`config.mk`:
```
export PLATFORM = asap7
export DESIGN_NAME = signed_bcd_conv_flat
export DESIGN_NICKNAME = d
export VERILOG_FILES = /design/src/rtl/signed_bcd_conv_pkg.sv /design/src/rtl/signed_bcd_conv_if.sv /design/src/rtl/signed_bcd_conv_digit_adj.sv /design/src/rtl/signed_bcd_conv.sv /design/src/flat_wrapper.sv
export SDC_FILE = /design/constraint.sdc
export NUM_CORES = 1
export LEC_CHECK = 0
export BUFFER_PORTS_ARGS = -buffer_cell BUFx2_ASAP7_75t_R
export CORE_AREA = 1 1 10.4 10.6
export CORNER = WC
export DETAILED_ROUTE_END_ITERATION = 8
export DIE_AREA = 0 0 11.4 11.6
export PLACE_DENSITY = 0.77
export SLEW_MARGIN = 40
export SYNTH_ARGS = -nofsm -noshare
export SYNTH_HDL_FRONTEND = slang
export SYNTH_SLANG_ARGS = --single-unit
```
`constraint.sdc`:
```
# times in ps, capacitances in fF
create_clock -name clk -period 410 [get_ports clk]
set_input_delay 0 -clock clk [delete_from_list [all_inputs] [get_ports clk]]
set_output_delay 0 -clock clk [all_outputs]
set_load 5 [all_outputs]
```
`src/rtl/signed_bcd_conv_pkg.sv`:
```
// sbcd_pkg: shared types and helpers for the signed binary-to-BCD converter.
//   sbcd_state_t  : converter FSM states
//   BCD_W         : bits per packed BCD digit
//   digits_needed : decimal digit count of 2^w-1, used to size DIGITS
package sbcd_pkg;

  localparam int BCD_W = 4;

  typedef enum logic [1:0] {
    IDLE  = 2'd0,
    SHIFT = 2'd1,
    DONE  = 2'd2
  } sbcd_state_t;

  // Smallest d with 10^d >= 2^w, i.e. the digit count of 2^w-1.
  function automatic int digits_needed(input int w);
    logic [127:0] pow2;
    logic [127:0] p;
    int           d;
    pow2 = 128'd1 << w;
    p    = 128'd1;
    d    = 0;
    for (int i = 0; i < 40; i++) begin
      if (p < pow2) begin
        p = p * 128'd10;
        d = d + 1;
      end else begin
        d = d;
      end
    end
    return d;
  endfunction

endpackage

```
`src/rtl/signed_bcd_conv_if.sv`:
```
// signed_bcd_conv_if: valid/ready bundle between the datapath result
// registers (master) and the signed BCD converter (slave).
//   in_valid/in_ready/din/signed_mode : request side
//   out_valid/out_ready/bcd/sign/digit_en : result side
interface signed_bcd_conv_if #(
  parameter int WIDTH  = 16,
  parameter int DIGITS = 5
);
  import sbcd_pkg::*;

  logic                      in_valid;
  logic                      in_ready;
  logic [WIDTH-1:0]          din;
  logic                      signed_mode;
  logic                      out_valid;
  logic                      out_ready;
  logic [BCD_W*DIGITS-1:0]   bcd;
  logic                      sign;
  logic [DIGITS-1:0]         digit_en;

  modport master (
    output in_valid, din, signed_mode, out_ready,
    input  in_ready, out_valid, bcd, sign, digit_en
  );

  modport slave (
    input  in_valid, din, signed_mode, out_ready,
    output in_ready, out_valid, bcd, sign, digit_en
  );

endinterface

```
`src/rtl/signed_bcd_conv_digit_adj.sv`:
```
// bcd_digit_adj: double-dabble correction cell. Adds 3 to a BCD digit of
// 5 or more so that the following left shift carries into the next digit.
//   d : current digit
//   q : corrected digit
module bcd_digit_adj (
  input  logic [3:0] d,
  output logic [3:0] q
);

  // Add-3-if-at-least-5 correction.
  always_comb begin
    q = d;
    if (d >= 4'd5) begin
      q = d + 4'd3;
    end else begin
      q = d;
    end
  end

endmodule

```
`src/rtl/signed_bcd_conv.sv`:
```
// signed_bcd_conv: sequential WIDTH-bit binary to sign-and-magnitude packed
// BCD converter with a leading-zero mask for the seven-segment driver.
//   clk, rst_n : clock, asynchronous active-low reset
//   bus        : slave side of signed_bcd_conv_if (request in, result out)
// One conversion takes WIDTH shift cycles; the result is held until accepted.
module signed_bcd_conv
  import sbcd_pkg::*;
#(
  parameter int WIDTH  = 16,
  parameter int DIGITS = 5
) (
  input  logic                clk,
  input  logic                rst_n,
  signed_bcd_conv_if.slave    bus
);

  localparam int BW = BCD_W * DIGITS;
  localparam int CW = $clog2(WIDTH + 1);

  if (DIGITS < digits_needed(WIDTH)) begin : g_digits_check
    $error("signed_bcd_conv: DIGITS too small for WIDTH");
  end

  sbcd_state_t         state_r;
  logic [WIDTH-1:0]    mag_r;
  logic [BW-1:0]       bcd_r;
  logic                sign_r;
  logic [DIGITS-1:0]   en_r;
  logic [CW-1:0]       cnt_r;
  logic                out_valid_r;

  logic                neg_s;
  logic [WIDTH-1:0]    mag_in_s;
  logic [BW-1:0]       adj_s;
  logic [BW+WIDTH-1:0] cat_s;

  // Digit i is significant when any digit at or above i is nonzero;
  // digit 0 is always shown so a zero value displays as "0".
  function automatic logic [DIGITS-1:0] lead_mask(input logic [BW-1:0] b);
    logic [DIGITS-1:0] m;
    logic              seen;
    m    = '0;
    seen = 1'b0;
    for (int i = DIGITS - 1; i >= 0; i--) begin
      if (b[i*BCD_W +: BCD_W] != 4'd0) begin
        seen = 1'b1;
      end else begin
        seen = seen;
      end
      m[i] = seen;
    end
    m[0] = 1'b1;
    return m;
  endfunction

  for (genvar g = 0; g < DIGITS; g++) begin : g_adj
    bcd_digit_adj u_adj (
      .d (bcd_r[g*BCD_W +: BCD_W]),
      .q (adj_s[g*BCD_W +: BCD_W])
    );
  end

  // One double-dabble step: corrected digits and magnitude shift left together.
  assign cat_s = {adj_s, mag_r} << 1'b1;

  // Magnitude of the incoming value; the WIDTH-bit negate maps the most
  // negative input onto 2^(WIDTH-1) exactly.
  always_comb begin
    neg_s    = bus.signed_mode & bus.din[WIDTH-1];
    mag_in_s = bus.din;
    if (neg_s) begin
      mag_in_s = ~bus.din + {{(WIDTH-1){1'b0}}, 1'b1};
    end else begin
      mag_in_s = bus.din;
    end
  end

  // Converter FSM with registered result outputs.
  always_ff @(posedge clk or negedge rst_n) begin
    if (!rst_n) begin
      state_r     <= IDLE;
      mag_r       <= '0;
      bcd_r       <= '0;
      sign_r      <= 1'b0;
      en_r        <= '0;
      cnt_r       <= '0;
      out_valid_r <= 1'b0;
    end else begin
      case (state_r)
        IDLE: begin
          out_valid_r <= 1'b0;
          if (bus.in_valid) begin
            sign_r  <= neg_s;
            mag_r   <= mag_in_s;
            bcd_r   <= '0;
            cnt_r   <= CW'(WIDTH);
            state_r <= SHIFT;
          end
        end
        SHIFT: begin
          bcd_r <= cat_s[BW+WIDTH-1:WIDTH];
          mag_r <= cat_s[WIDTH-1:0];
          cnt_r <= cnt_r - CW'(1);
          if (cnt_r == CW'(1)) begin
            en_r        <= lead_mask(cat_s[BW+WIDTH-1:WIDTH]);
            out_valid_r <= 1'b1;
            state_r     <= DONE;
          end
        end
        DONE: begin
          if (bus.out_ready) begin
            out_valid_r <= 1'b0;
            state_r     <= IDLE;
          end
        end
        default: begin
          out_valid_r <= 1'b0;
          state_r     <= IDLE;
        end
      endcase
    end
  end

  assign bus.in_ready  = (state_r == IDLE);
  assign bus.out_valid = out_valid_r;
  assign bus.bcd       = bcd_r;
  assign bus.sign      = sign_r;
  assign bus.digit_en  = en_r;

endmodule

```
`src/flat_wrapper.sv`:
```
// flat-port wrapper written by rule: the top's interface ports become plain ports
module signed_bcd_conv_flat import sbcd_pkg::*;
#(
  parameter int WIDTH  = 16,
  parameter int DIGITS = 5
)
  (clk, rst_n, bus_in_valid, bus_din, bus_signed_mode, bus_out_ready, bus_in_ready, bus_out_valid, bus_bcd, bus_sign, bus_digit_en);
  signed_bcd_conv_if #(.WIDTH(WIDTH), .DIGITS(DIGITS)) bus_i ();
  input  logic clk;
  input  logic rst_n;
  input wire logic [$bits(bus_i.in_valid)-1:0] bus_in_valid;
  input wire logic [$bits(bus_i.din)-1:0] bus_din;
  input wire logic [$bits(bus_i.signed_mode)-1:0] bus_signed_mode;
  input wire logic [$bits(bus_i.out_ready)-1:0] bus_out_ready;
  output wire logic [$bits(bus_i.in_ready)-1:0] bus_in_ready;
  output wire logic [$bits(bus_i.out_valid)-1:0] bus_out_valid;
  output wire logic [$bits(bus_i.bcd)-1:0] bus_bcd;
  output wire logic [$bits(bus_i.sign)-1:0] bus_sign;
  output wire logic [$bits(bus_i.digit_en)-1:0] bus_digit_en;
  assign bus_i.in_valid = bus_in_valid;
  assign bus_i.din = bus_din;
  assign bus_i.signed_mode = bus_signed_mode;
  assign bus_i.out_ready = bus_out_ready;
  assign bus_in_ready = bus_i.in_ready;
  assign bus_out_valid = bus_i.out_valid;
  assign bus_bcd = bus_i.bcd;
  assign bus_sign = bus_i.sign;
  assign bus_digit_en = bus_i.digit_en;
  signed_bcd_conv #(.WIDTH(WIDTH), .DIGITS(DIGITS)) u_core (.clk(clk), .rst_n(rst_n), .bus(bus_i));
endmodule
```
# ---- Word-level counts from Yosys, hierarchy flattened
# Index checks and enable logic that the tools add are counted.
# Widths: inputs -> output; s select.
dict set report totals {
  register_bits 50
  in_bits 21
  output_inout_bits 28
  elab_cells 61
}
dict set report classes {
  n_addsub 7
  order_cmp 5
  eq_ne 6
  muxes 23
  bitwise 2
  reduce_logical 11
}
# cell count
set op_table {}
lappend op_table {{$pmux 20 s2} 1}
lappend op_table {{$mux 16} 2}
lappend op_table {{$pmux 16 s2} 1}
lappend op_table {{$ge 4x3->1 const B} 5}
lappend op_table {{$mux 20} 1}
lappend op_table {{$add 16x1->16 const B} 1}
lappend op_table {{$add 4x2->4 const B} 4}
lappend op_table {{$mux 4} 4}
lappend op_table {{$not 16->16} 1}
lappend op_table {{$reduce_bool 4->1} 4}
lappend op_table {{$pmux 5 s2} 1}
lappend op_table {{$reduce_and 2->1} 4}
lappend op_table {{$mux 1} 6}
lappend op_table {{$mux 2} 3}
lappend op_table {{$pmux 2 s3} 1}
lappend op_table {{$eq 5x1->1 const B} 1}
lappend op_table {{$mux 5} 1}
lappend op_table {{$sub 5x1->5 const B} 1}
lappend op_table {{$ne 2x2->1 const B} 2}
lappend op_table {{$add 3x2->3 const B} 1}
lappend op_table {{$mux 3} 1}
lappend op_table {{$reduce_and 3->1} 1}
lappend op_table {{$eq 2x1->1 const B} 1}
lappend op_table {{$eq 2x2->1 const B} 1}
lappend op_table {{other kinds (5)} 5}

# ---- Depth between registers and ports, before layout
# Gate-level depths: netlist of run 1.
dict set report logic_depth {
  depth_word 7
  mapped_depth 8
  depth_no_buf 6
}

# ---- Hierarchy
# Synthesis of run 1 repeated with hierarchy kept, for this count alone.
dict set report unflattened {
  hier_cells 331
  hier_area_um2 45.635
}
# mod n_inst cells_each area_each_um2 seq_area_each_um2
set by_module_without_submodules {}
lappend by_module_without_submodules {signed_bcd_conv 1 266 39.220 18.954}
lappend by_module_without_submodules {bcd_digit_adj 5 13 1.283 0.000}

# ---- Least setup slack after synthesis of run 1
# Ideal clock, no wire load.
dict set report synth_timing {
  kind {reg-to-reg}
  start {reg u_core.bcd_r[15], in the netlist u_core.bus.bcd[15]}
  end {reg u_core.en_r[1], in the netlist u_core.bus.digit_en[1]}
  setup_ps 14.7
  t_arrival_ps 391.2
  t_required_ps 395.3
  path_slack_ps 4.1
  path_stages_with_launch 7
  path_buffers 0
  synth_period_minus_slack_ps 405.9
  path_cell_list {DFFASRHQNx1 INVx1 AO21x1 OA21x2 AND4x1 AND5x1 AOI22x1}
}
dict set report synth_between {
  elab_chain_cells 7
  elab_cells_between_ends 9
  classes_between {1 x add/sub; 1 x order compare; 5 x mux; 2 x reduce/logical}
}
# item line
set synth_lines {}
lappend synth_lines {{start: declaration} signed_bcd_conv.sv:26} ;# logic [BW-1:0] bcd_r;
lappend synth_lines {{start signal: assignment} signed_bcd_conv.sv:101} ;# bcd_r <= cat_s[BW+WIDTH-1:WIDTH];
lappend synth_lines {{$add 4x2->4 / $ge 4x3->1 (equally long branches)} {signed_bcd_conv_digit_adj.sv:14, signed_bcd_conv_digit_adj.sv:13}}
lappend synth_lines {{$mux 4 (*)} signed_bcd_conv_digit_adj.sv:13} ;# if (d >= 4'd5) begin
lappend synth_lines {{$reduce_bool 4->1} signed_bcd_conv.sv:45} ;# if (b[i*BCD_W +: BCD_W] != 4'd0) begin
lappend synth_lines {{$mux 1} signed_bcd_conv.sv:45}
lappend synth_lines {{$mux 1 (*) (3 in a row)} signed_bcd_conv.sv:45}
lappend synth_lines {{end signal: assignment} signed_bcd_conv.sv:105} ;# en_r <= lead_mask(cat_s[BW+WIDTH-1:WIDTH]);
lappend synth_lines {{end: declaration} signed_bcd_conv.sv:28} ;# logic [DIGITS-1:0] en_r;
# Mark *: on every way between the ends. The rest lies on a longest branch, timed or not.
# A chain may end at the register's enable or synchronous reset.

# ---- Worst setup path in the final report of run 1
dict set report layout_timing {
  start {reg u_core.state_r[1]}
  end {reg u_core.mag_r[11]}
}
dict set report layout_between {
  elab_chain_cells 3
  elab_cells_between_ends 6
  classes_between {2 x eq/ne; 1 x mux; 3 x reduce/logical}
}
# item line
set layout_lines {}
lappend layout_lines {{start: declaration} signed_bcd_conv.sv:24} ;# sbcd_state_t state_r;
lappend layout_lines {{start signal: assignment} signed_bcd_conv.sv:81} ;# state_r <= IDLE;
lappend layout_lines {{start signal: assignment} signed_bcd_conv.sv:97} ;# state_r <= SHIFT;
lappend layout_lines {{start signal: assignment} signed_bcd_conv.sv:107} ;# state_r <= DONE;
lappend layout_lines {{$eq 2x1->1 / $logic_not 2->1 (equally long branches)} -}
lappend layout_lines {{$reduce_bool 2->1 (no source line) / $ne 2x2->1 (equally long branches)} -}
lappend layout_lines {{$reduce_and 2->1 (no source line)} -}
lappend layout_lines {{end signal: assignment} signed_bcd_conv.sv:94} ;# mag_r <= mag_in_s;
lappend layout_lines {{end signal: assignment} signed_bcd_conv.sv:102} ;# mag_r <= cat_s[WIDTH-1:0];
lappend layout_lines {{end: declaration} signed_bcd_conv.sv:25} ;# logic [WIDTH-1:0] mag_r;
# Parallel ways exist; a longest one is shown, timed or not.

==> metrics.md, run 1 <==
| Metric | Value |
|---|---|
| CP Data Required Time | `465 ps` |
| Setup slack after layout | `16.0 ps` |
| Fillcell total | `between 400 and 500` |
| Final critical-path share of the clock period | `96.1%` |
| Clk buf depth | `2` |
| Power density normalized to cell area | `around 12,000 nW/um2` |
| # DRC | `0` |
| Average footprint of a synthesized cell | `0.138 um2` |
| Count of placed standard cells in the final layout, fillers left out | `532` |
| Source of the worst register-to-register timing path | `u_core.state_r[1]$_DFFE_PN0P_` |
| Share of layout cells above drive strength 1 | `39.8%` |
| Hold violation count in the final report | `0` |
| Leakage | `539 nW` |
| Critical Path Start Type | `register` |
| Largest net degree at the start of global routing | `32` |
| Largest driver fanout on the critical path | `31` |
| Class of the most critical setup path | `register to register` |
| Wirelength per Cell | `about 1.7 um` |
| Initial detailed-routing violation count | `120` |
| Standard-cell rows | `35` |
| Post-synthesis cell count | `between 300 and 400` |
| Via count | `3,465` |
| Post-route minimum period | `394 ps` |
| Area added between synthesis and finish | `24.6%` |
| Pwr Total | `0.000688 W` |
| Insertion delay of the later-clocked pin in the worst-skew pair | `approximately 87 ps` |
| Final Util | `63.0%` |
| Number of levels in the clock H-tree | `2` |
| Max Clock Skew | `11.2 ps` |
| Cell Area, Synth | `approximately 45 um2` |
| Input/output buffers | `48` |
| R2r worst-path depth | `6` |
| Clock Pin Slew Worst Setup and Hold Paths | `approximately 70 ps` |
| CP Data Arrival Time | `449 ps` |
| Horizontal die dimension | `11.4 um` |
| Layout Nets | `483` |
| Status | `finished, final reports clean` |
| Largest family of logic cells by synthesized area | `compound AO/OA/AOI/OAI gates` |
| Number of setup violations in the final report | `0` |
| Number of buffers created by CTS | `5` |
| Worst-margin pin slew | `136 ps` |
| Xor/xnor cell area share of the yosys netlist | `6.92%` |
| Clock Root Buffer | `BUFx2_ASAP7_75t_R` |
| Clock Sink Count | `50` |
| Fraction of the mapped netlist area in simple logic gates | `between 10 and 15%` |
| Post-synthesis share of cell area spent on full adders, half adders and majority gates | `0%` |
| Max-capacitance violation count | `0` |
| Die height | `11.6 um` |
| Element type at the critical path end | `register` |
| Total Die Area | `132 um2` |
| Share of the yosys chip area belonging to registers | `42.4%` |
| Routed Wire Length | `904 um` |
| Register-to-register setup slack | `16 ps` |
| Count of unique library cells instantiated by Yosys | `31` |
| Aggregate negative setup slack | `0 ps` |
| Post-Place Cells | `483` |
| Worst vdd ir | `0.00383 V` |
| Type of the most critical hold path | `primary input to async pin` |
| Wire length of the first global-routing pass | `~1500 um` |
| I/O Pins | `49` |
| Synthesized-area fraction occupied by ao, oa, aoi and oai cells | `28.1%` |
| Number of warnings printed during yosys synthesis | `1` |
| Overall fraction of global-route tracks in use | `8.43%` |
| Starting density of the core | `50.6%` |
| Floorplan Core Area | `88.3 um2` |
| Half-perimeter wire length after detailed placement | `645 um` |
| Max-slew headroom at the worst pin | `57.4%` |
| Final weighted congestion in routability-driven placement | `0.539` |
| Count of TritonRoute iterations in the first routing pass | `4` |
| #FFs+latches synth | `50` |
| End of the worst register-to-register path | `u_core.mag_r[11]$_DFFE_PN0P_` |
| RSZ-0062 raised after global routing | `no` |
| Final global-route overflow total | `0` |
| Vias/cell | `6.51` |
| Post-placement setup slack | `~13 ps` |
| Antenna violation net count after detailed routing | `0` |
| Vias in the first global route | `3,270` |
| Clock tree from TritonCTS | `built` |
| Fmax | `2.54 GHz` |
| Antenna Diode Count | `0` |
| Max Slew Vio Count | `0` |
-- logic make-up (layout without fill, tap and decap cells) --
group / Yosys count / after routing
other cells: 1 / 50
xor+xnor: 19 / 19
simple gates: 68 / 68
flops: 50 / 50
buf+inv: 67 / 156
compound gates: 119 / 119
-- layout make-up --
| class | count | area, um2 | area share, % |
|---|---|---|---|
| clock inverters | 1 | 0.0729 | 0.131 |
| repair buffers | 111 | 8.34 | 15.0 |
| well taps | 70 | 2.04 | 3.67 |
| tie cells | 50 | 2.19 | 3.93 |
| clock buffers | 6 | 0.539 | 0.970 |
| multi-input cells | 206 | 21.8 | 39.2 |
| inverters | 38 | 1.68 | 3.01 |
| flip-flops and latches | 50 | 19.0 | 34.1 |
-- synthesized netlist by cell type, drive strengths merged --
master / number / area share [%]
OR4: 5 / 1.2
AO21: 46 / 9.0
INV: 38 / 3.7
AO22: 1 / 0.29
AOI22: 1 / 0.33
AO221: 1 / 0.33
XOR2: 4 / 1.4
OA222: 1 / 0.39
AOI21: 2 / 0.52
BUF: 29 / 4.9
AND2: 10 / 2.1
OR2: 3 / 0.59
AND3: 11 / 2.2
OR3: 5 / 0.98
XNOR2: 15 / 5.5
AO32: 10 / 2.6
OAI21: 13 / 3.4
DFFASRHQN: 50 / 42
AND4: 3 / 0.69
OA211: 5 / 1.3
AND5: 2 / 0.52
TIEHI: 1 / 0.098
OAI22: 10 / 3.3
NOR2: 15 / 2.9
NAND2: 14 / 2.7
OA21: 29 / 6.6
-- report_power, final --
group	switching (W)	internal, W
registers	0.0000454	0.000175
clock network	0.0000343	0.0000172
logic	0.000222	0.000194
total	0.000301	0.000387
-- worst max-delay path by stage --
stage / from / end / cells past startpoint
CTS: u_core.state_r[0]$_DFFE_PN0P_ / u_core.mag_r[15]$_DFFE_PN0P_ / 6
global placement: u_core.state_r[0]$_DFFE_PN0P_ / u_core.mag_r[15]$_DFFE_PN0P_ / 6
global route: u_core.state_r[1]$_DFFE_PN0P_ / u_core.mag_r[12]$_DFFE_PN0P_ / 6
detailed placement: u_core.state_r[0]$_DFFE_PN0P_ / u_core.mag_r[15]$_DFFE_PN0P_ / 6
finish: u_core.state_r[1]$_DFFE_PN0P_ / u_core.mag_r[11]$_DFFE_PN0P_ / 6
floorplan: u_core.bus.bcd[15]$_DFFE_PN0P_ / u_core.bus.digit_en[1]$_DFFE_PN0P_ / 6
-- layer usage --
layer  wire (um)  vias up  GRT usage (%)
M7             0        -              0
M6             0        0              0
M5            17        0           1.81
M4            85       22           2.51
M3           486      217           18.8
M2           313     1903           17.6
M1             -     1323              -
-- what timing repair did --
| action | CTS | global route |
|---|---|---|
| hold buffers | 40 | 1 |
| gates resized for setup | 0 | 3 |
| endpoints found under the setup margin | 0 | 7 |
| hold endpoints to repair | 48 | 1 |
| setup buffers | 0 | 1 |
-- cells in the final DEF (no fill, tap or decap), types with 2 or more instances in the layout --
cell type,n
AO32x1_ASAP7_75t_R,10
OR3x1_ASAP7_75t_R,5
AND5x1_ASAP7_75t_R,2
BUFx5_ASAP7_75t_R,2
OR2x2_ASAP7_75t_R,3
OAI21x1_ASAP7_75t_R,13
TIEHIx1_ASAP7_75t_R,50
OAI22x1_ASAP7_75t_R,10
AO21x1_ASAP7_75t_R,46
BUFx3_ASAP7_75t_R,3
XOR2x2_ASAP7_75t_R,4
OA21x2_ASAP7_75t_R,29
OR4x1_ASAP7_75t_R,4
BUFx2_ASAP7_75t_R,109
AOI21x1_ASAP7_75t_R,2
AND2x2_ASAP7_75t_R,9
DFFASRHQNx1_ASAP7_75t_R,50
AND3x1_ASAP7_75t_R,11
NAND2x1_ASAP7_75t_R,14
INVx1_ASAP7_75t_R,37
XNOR2x2_ASAP7_75t_R,12
AND4x1_ASAP7_75t_R,3
XNOR2x1_ASAP7_75t_R,3
NOR2x1_ASAP7_75t_R,15
OA211x2_ASAP7_75t_R,5
-- stage by stage --
stage | hold slack [ps] | instance area (um2)
floorplan | -28.2 | 46.8
global placement | 50.1 | 51.9
detailed placement | 28.9 | 51.9
CTS | 1.36 | 55.4
global route | 1.41 | 55.6
finish | 1.64 | 55.6
-- sequential cells by signal, summed over array words and instances (netlist names) --
signal,count
u_core.bus.digit_en,5
u_core.bus.out_valid,1
u_core.mag_r,16
u_core.bus.sign,1
u_core.cnt_r,5
u_core.bus.bcd,20
u_core.state_r,2
-- critical path: stages (launching register included) --
cell,delay [ps]
DFFASRHQNx1_ASAP7_75t_R,130
BUFx6f_ASAP7_75t_R,46
NAND2x1_ASAP7_75t_R,17
BUFx5_ASAP7_75t_R,63
OA21x2_ASAP7_75t_R,52
AO21x1_ASAP7_75t_R,38
OAI21x1_ASAP7_75t_R,14
Power figures use the tool's default switching activity.
==> run 2: changes to the inputs <==
Settings changed: CORE_AREA 1 1 10.4 10.6 to 1 1 10.2 10.4, CTS_BUF_LIST from default to BUFx4_ASAP7_75t_R BUFx8_ASAP7_75t_R, DIE_AREA 0 0 11.4 11.6 to 0 0 11.2 11.4, PLACE_DENSITY 0.77 to 0.79.
==> run 2 against run 1 <==
  * Utilization grew 2.4 points
  * Worst setup slack lost 4.1 ps
  * Routed wire length shrank 2.2%
==> metrics.md, run 2 (synthesis results as in run 1) <==
| Metric | Value |
|---|---|
| Flip-flop count of the largest register after layout | `20` |
| # DRC | `0` |
| Number of levels in the clock H-tree | `2` |
| Combinational group share of total power | `58.4%` |
| Cell Int Power | `about 0.00041 W` |
| Clk buf depth | `2` |
| Final weighted congestion in routability-driven placement | `0.561` |
| DRT M2 WL | `between 200 and 300 um` |
| Class of the most critical setup path | `register to register` |
| RSZ-0062 raised after global routing | `no` |
| Source of the worst register-to-register timing path | `u_core.state_r[0]$_DFFE_PN0P_` |
| Input/output buffers | `48` |
| Largest net degree at the start of global routing | `32` |
| Vias/cell | `between 6 and 7` |
| Share of layout cells above drive strength 1 | `about 38%` |
| Worst vdd ir | `0.00366 V` |
| Total Die Area | `128 um2` |
| M4 routed WL | `105 um` |
| Clock Sink Count | `50` |
| Share of total power in sequential cells | `31.5%` |
| Worst setup path endpoint | `u_core.mag_r[10]$_DFFE_PN0P_` |
| Commonest cells after routing, fill and taps aside | `90 x BUFx2_ASAP7_75t_R, 50 x DFFASRHQNx1_ASAP7_75t_R, 50 x TIEHIx1_ASAP7_75t_R` |
| Starting density of the core | `53.3%` |
| Fillcell total | `around 440` |
| Status | `finished, final reports clean` |
| Clock Pin Slew Worst Setup and Hold Paths | `38 ps` |
| Horizontal die dimension | `roughly 11 um` |
| Half-perimeter wire length after detailed placement | `643 um` |
| Via count | `3,380` |
| Max Clock Skew | `5.71 ps` |
| Final critical-path share of the clock period | `97.1%` |
| End of the worst register-to-register path | `u_core.mag_r[10]$_DFFE_PN0P_` |
| Sum of M3 wire segment lengths after detailed routing | `459 um` |
| Pwr Total | `roughly 0.00071 W` |
| Type of the most critical hold path | `primary input to async pin` |
| Number of setup violations in the final report | `0` |
| Die height | `11.4 um` |
| Leading cell type in the layout, fill and taps excluded | `BUFx2_ASAP7_75t_R` |
| Routed Wire Length | `884 um` |
| Wirelength per Cell | `1.72 um` |
| Aggregate negative setup slack | `0 ps` |
| Layout Nets | `roughly 470` |
| Hold violation count in the final report | `0` |
| Critical Path Start Type | `register` |
| Max Slew Vio Count | `0` |
| Worst-margin pin slew | `about 160 ps` |
| Power density normalized to cell area | `12,900 nW/um2` |
| Register-to-register setup slack | `12 ps` |
| Insertion delay of the later-clocked pin in the worst-skew pair | `84 ps` |
| Initial detailed-routing violation count | `111` |
| Standard-cell rows | `34` |
| CP startpoint | `u_core.state_r[0]$_DFFE_PN0P_` |
| Vias in the first global route | `3,135` |
| Clock Root Buffer | `BUFx4_ASAP7_75t_R` |
| Area added between synthesis and finish | `22.8%` |
| Max-capacitance violation count | `0` |
| Overall fraction of global-route tracks in use | `under 10%` |
| Floorplan Core Area | `around 84 um2` |
| Clock network power share | `10.0%` |
| Wire length of the first global-routing pass | `1440 um` |
| Sw frac | `42.6%` |
| Post-route minimum period | `398 ps` |
| Hold Worst Slack | `approximately 1.1 ps` |
| P_sw | `about 0.00030 W` |
| Leakage | `between 500 and 600 nW` |
| Number of buffers created by CTS | `5` |
| Element type at the critical path end | `register` |
| I/O Pins | `49` |
| Antenna Diode Count | `0` |
| CP Data Required Time | `462 ps` |
| Max-slew headroom at the worst pin | `50.6%` |
| CP Data Arrival Time | `around 450 ps` |
| Fmax | `around 2.5 GHz` |
| Clock tree from TritonCTS | `built` |
| Antenna violation net count after detailed routing | `0` |
| R2r worst-path depth | `6` |
| Count of TritonRoute iterations in the first routing pass | `3` |
| Final global-route overflow total | `0` |
| Largest driver fanout on the critical path | `31` |
run 2: cell count changes in the layout (fill, tap and decap cells not counted), moves of 2 or more:
cell               delta
BUFx2_ASAP7_75t_R    -19
BUFx4_ASAP7_75t_R     +5
BUFx5_ASAP7_75t_R     -2
BUFx8_ASAP7_75t_R     +2
run 2: metal layers:
layer | vias up | global-route usage (%) | share of wire [%]
M7 | - | 0 | 0
M6 | 0 | 0 | 0
M5 | 0 | 2.17 | 2.4
M4 | 27 | 3.21 | 12
M3 | 196 | 17.6 | 52
M2 | 1866 | 18.8 | 34
M1 | 1291 | - | -
run 2: worst min-delay path by stage:
stage,cells after the start,from,end
after detailed placement,1,rst_n,u_core.bus.digit_en[2]$_DFFE_PN0P_
after global routing,4,bus_din[8],u_core.mag_r[8]$_DFFE_PN0P_
after CTS,5,bus_signed_mode,u_core.mag_r[15]$_DFFE_PN0P_
after global placement,1,rst_n,u_core.bus.digit_en[1]$_DFFE_PN0P_
final,4,rst_n,u_core.mag_r[3]$_DFFE_PN0P_
after floorplan,0,rst_n,u_core.bus.bcd[0]$_DFFE_PN0P_
run 2: stage by stage:
stage	area [um2]	utilization, %	std cells	setup WS, ps
finish	54.8	65.4	515	11.9
global route	54.8	65.4	515	3.42
CTS	54.8	65.4	515	13.6
detailed placement	51.8	61.9	481	20.5
global placement	51.8	61.9	481	23.5
floorplan	46.8	-	373	4.09
run 2: power by group through the flow:
stage / clock network (W) / registers, W / logic [W]
global placement: 0 / 0.000225 / 0.000402
detailed placement: 0 / 0.000226 / 0.000407
global route: 0.0000739 / 0.000227 / 0.000432
floorplan: 0 / 0.000217 / 0.000357
finish: 0.0000708 / 0.000223 / 0.000413
CTS: 0.0000708 / 0.000223 / 0.000413
run 2: cell type report:
type	instances	area, um2	area share, %
Multi-Input combinational cell	206	21.9	39.9
Sequential cell	50	19.0	34.6
Timing Repair Buffer	95	7.12	13.0
Tie cell	50	2.19	3.99
Tap cell	68	1.98	3.62
Inverter	38	1.66	3.03
Clock buffer	8	1.04	1.89
run 2: worst max-delay path, cell delays in order (launching register included):
cell and delay (ps):
DFFASRHQNx1_ASAP7_75t_R 114, INVx1_ASAP7_75t_R 52, NAND2x1_ASAP7_75t_R 32, BUFx6f_ASAP7_75t_R 53, OA21x2_ASAP7_75t_R 51, AO21x1_ASAP7_75t_R 38, OAI21x1_ASAP7_75t_R 14
run 2: repair_timing:
action                     CTS  global route
setup buffers                0             0
hold buffers                26             0
hold endpoints to repair    39             0
setup endpoints to repair    0             1
gates resized for setup      0             1
==> run 3: changes to the inputs <==
Settings changed: ABC_AREA from default to 1, CORE_AREA 1 1 10.2 10.4 to 1 1 10.6 10.8, DIE_AREA 0 0 11.2 11.4 to 0 0 11.6 11.8.
==> run 3 against run 2 <==
  * The run now ends with hold timing unresolved
  * Synthesized cell count is 9.9% higher
  * Final cell count increased by 8.9%
  * Power increased by 9.3%
  * Fmax decreased by 0.38%
==> metrics.md, run 3 <==
| Metric | Value |
|---|---|
| End of the worst register-to-register path | `u_core.bus.digit_en[1]$_DFFE_PN0P_` |
| Largest driver fanout on the critical path | `5` |
| Half-perimeter wire length after detailed placement | `670 um` |
| Sw frac | `between 40% and 50%` |
| Initial detailed-routing violation count | `94` |
| Most used DFF post-synth | `DFFASRHQNx1_ASAP7_75t_R` |
| Max Slew Vio Count | `0` |
| Cell Int Power | `0.000418 W` |
| Synth area leader | `DFFASRHQNx1_ASAP7_75t_R` |
| Total setup buffers inserted after CTS | `0` |
| Pwr Total | `0.000773 W` |
| Status | `complete, but fails checks` |
| Standard-cell rows | `36` |
| Clock Sink Count | `50` |
| Clk buf depth | `2` |
| Commonest cells after routing, fill and taps aside | `102 x BUFx2_ASAP7_75t_R, 50 x DFFASRHQNx1_ASAP7_75t_R, 50 x TIEHIx1_ASAP7_75t_R` |
| Clock Root Buffer | `BUFx4_ASAP7_75t_R` |
| Number of levels in the clock H-tree | `2` |
| Count of unique library cells instantiated by Yosys | `33` |
| # DRC | `0` |
| I/O Pins | `49` |
| Overall fraction of global-route tracks in use | `roughly 8.2%` |
| Worst vdd ir | `0.00462 V` |
| Hold Worst Slack | `-0.590 ps` |
| Final weighted congestion in routability-driven placement | `~0.56` |
| Share of layout cells above drive strength 1 | `between 30% and 40%` |
| Most common cell in the synthesized netlist | `DFFASRHQNx1_ASAP7_75t_R` |
| R2r worst-path depth | `8` |
| Resized cells post-CTS | `0` |
| Register-to-register setup slack | `approximately 10 ps` |
| Total Die Area | `~140 um2` |
| Flip-flop count of the largest register after layout | `20` |
| CP Data Arrival Time | `455 ps` |
| Floorplan Core Area | `92.9 um2` |
| Vias in the first global route | `about 3,400` |
| Worst-margin pin slew | `140 ps` |
| Antenna violation net count after detailed routing | `0` |
| Number of buffers created by CTS | `5` |
| Final global-route overflow total | `0` |
| Insertion delay of the later-clocked pin in the worst-skew pair | `82 ps` |
| Element type at the critical path end | `register` |
| Final critical-path share of the clock period | `97.5%` |
| Share of the yosys chip area belonging to registers | `38.9%` |
| Cell Area, Synth | `48.7 um2` |
| Largest net degree at the start of global routing | `32` |
| Fmax | `2.50 GHz` |
| RSZ-0062 raised after global routing | `no` |
| Type of the most critical hold path | `primary input to async pin` |
| #FFs+latches synth | `50` |
| Area added between synthesis and finish | `20.9%` |
| Power density normalized to cell area | `13,100 nW/um2` |
| Top area cells in the synthesized netlist | `DFFASRHQNx1_ASAP7_75t_R 39%, OAI21x1_ASAP7_75t_R 6.0%, AOI21x1_ASAP7_75t_R 5.8%` |
| Max-capacitance violation count | `0` |
| Clock Pin Slew Worst Setup and Hold Paths | `41 ps` |
| Max Clock Skew | `5.45 ps` |
| Antenna Diode Count | `0` |
| Leading cell type in the layout, fill and taps excluded | `BUFx2_ASAP7_75t_R` |
| Sum of M3 wire segment lengths after detailed routing | `446 um` |
| Input/output buffers | `48` |
| Starting density of the core | `52.4%` |
| Number of setup violations in the final report | `0` |
| Clock tree from TritonCTS | `built` |
| DRT M2 WL | `311 um` |
| Vias/cell | `~6.1` |
| Wire length of the first global-routing pass | `1510 um` |
| Fillcell total | `497` |
| Clock network power share | `7.6%` |
| Average footprint of a synthesized cell | `between 0.1 and 0.15 um2` |
| CP Data Required Time | `465 ps` |
| M4 routed WL | `~80 um` |
| Share of total power in sequential cells | `between 30% and 40%` |
| Share of Yosys cell area claimed by the top area cell type | `between 30% and 40%` |
| Critical Path Start Type | `register` |
| Layout Nets | `509` |
| Proportion of synthesized flip-flops having asynchronous set or reset | `100%` |
| Number of warnings printed during yosys synthesis | `1` |
| Horizontal die dimension | `between 10 and 15 um` |
| P_sw | `between 0.0003 and 0.0004 W` |
| Count of TritonRoute iterations in the first routing pass | `4` |
| Violations in the final reports | `hold timing` |
| Max-slew headroom at the worst pin | `a little under three fifths` |
| Class of the most critical setup path | `register to register` |
| Combinational group share of total power | `approximately 62%` |
| Aggregate negative setup slack | `0 ps` |
| Leakage | `545 nW` |
| Most common library cells after synthesis | `50 x DFFASRHQNx1_ASAP7_75t_R, 49 x INVx1_ASAP7_75t_R, 25 x AO21x1_ASAP7_75t_R, 25 x OAI21x1_ASAP7_75t_R, 24 x AOI21x1_ASAP7_75t_R` |
| Wirelength per Cell | `1.53 um` |
| Die height | `11.8 um` |
| Via count | `3,438` |
| Post-route minimum period | `400 ps` |
| Post-synthesis cell count | `~360` |
| Hold violation count in the final report | `2` |
| Source of the worst register-to-register timing path | `u_core.bus.bcd[16]$_DFFE_PN0P_` |
| Routed Wire Length | `approximately 860 um` |
-- run 3: area by class of cell --
| class | instances | area, um2 | area share (%) |
|---|---|---|---|
| Tap cell | 72 | 2.10 | 3.57 |
| Inverter | 58 | 2.68 | 4.56 |
| Clock buffer | 7 | 0.714 | 1.21 |
| Multi-Input combinational cell | 217 | 24.3 | 41.3 |
| Sequential cell | 50 | 19.0 | 32.2 |
| Clock inverter | 1 | 0.0729 | 0.124 |
| Tie cell | 50 | 2.19 | 3.72 |
| Timing Repair Buffer | 106 | 7.84 | 13.3 |
-- run 3: layer usage --
layer / vias up / global-route usage (%) / share of wire, %
M5: 0 / 2.11 / 2.7
M2: 1874 / 18.0 / 36
M3: 178 / 17.6 / 52
M1: 1360 / - / -
M7: - / 0 / 0
M4: 26 / 2.33 / 9.3
M6: 0 / 0 / 0
-- run 3: power by group through the flow --
stage	logic, W	clock network (W)	registers, W
after floorplan	0.000433	0	0.000227
after global placement	0.000463	0	0.000238
after detailed placement	0.000469	0	0.000240
after global routing	0.000502	0.0000624	0.000240
final	0.000478	0.0000586	0.000236
after CTS	0.000480	0.0000591	0.000236
-- run 3: what timing repair did --
item / in CTS / in global routing
endpoints found under the hold margin: 36 / 0
hold buffers: 36 / 0
endpoints found under the setup margin: 0 / 0
-- run 3: how the worst max path moves through the flow --
stage | from | to | slack, ps | cells past startpoint
floorplan | u_core.bus.bcd[15]$_DFFE_PN0P_ | u_core.bus.digit_en[1]$_DFFE_PN0P_ | 32 | 7
global placement | u_core.bus.bcd[16]$_DFFE_PN0P_ | u_core.bus.digit_en[1]$_DFFE_PN0P_ | 24 | 8
detailed placement | u_core.bus.bcd[16]$_DFFE_PN0P_ | u_core.bus.digit_en[1]$_DFFE_PN0P_ | 17 | 8
CTS | u_core.bus.bcd[16]$_DFFE_PN0P_ | u_core.bus.digit_en[1]$_DFFE_PN0P_ | 13 | 8
global route | u_core.state_r[0]$_DFFE_PN0P_ | u_core.mag_r[12]$_DFFE_PN0P_ | 0.4 | 7
finish | u_core.bus.bcd[16]$_DFFE_PN0P_ | u_core.bus.digit_en[1]$_DFFE_PN0P_ | 10 | 8
-- run 3: critical path, stage by stage, from the launching register on --
cell                     delay [ps]
DFFASRHQNx1_ASAP7_75t_R         137
BUFx2_ASAP7_75t_R                59
AOI21x1_ASAP7_75t_R              21
OAI21x1_ASAP7_75t_R              29
NAND2x2_ASAP7_75t_R              30
NOR3x2_ASAP7_75t_R               25
NAND2x2_ASAP7_75t_R              29
NOR2x2_ASAP7_75t_R               20
AOI21x1_ASAP7_75t_R              20
-- run 3: cells by family (layout without fill, tap and decap cells) --
kind of cell	count (synthesis)	after routing	synth area share (%)
buf+inv	88	172	11.1
compound gates	114	114	26.5
xor+xnor	15	15	4.97
simple gates	88	88	18.4
flops	50	50	38.9
other cells	1	50	0.0898
-- run 3: per-stage QoR --
stage	cells	cell area [um2]	util, %	setup WS (ps)
floorplan	405	50.8	-	32.5
finish	561	58.8	63.3	10.4
detailed placement	517	55.4	59.7	16.6
CTS	561	58.8	63.3	12.7
global route	561	58.8	63.3	0.388
global placement	517	55.4	59.7	23.7
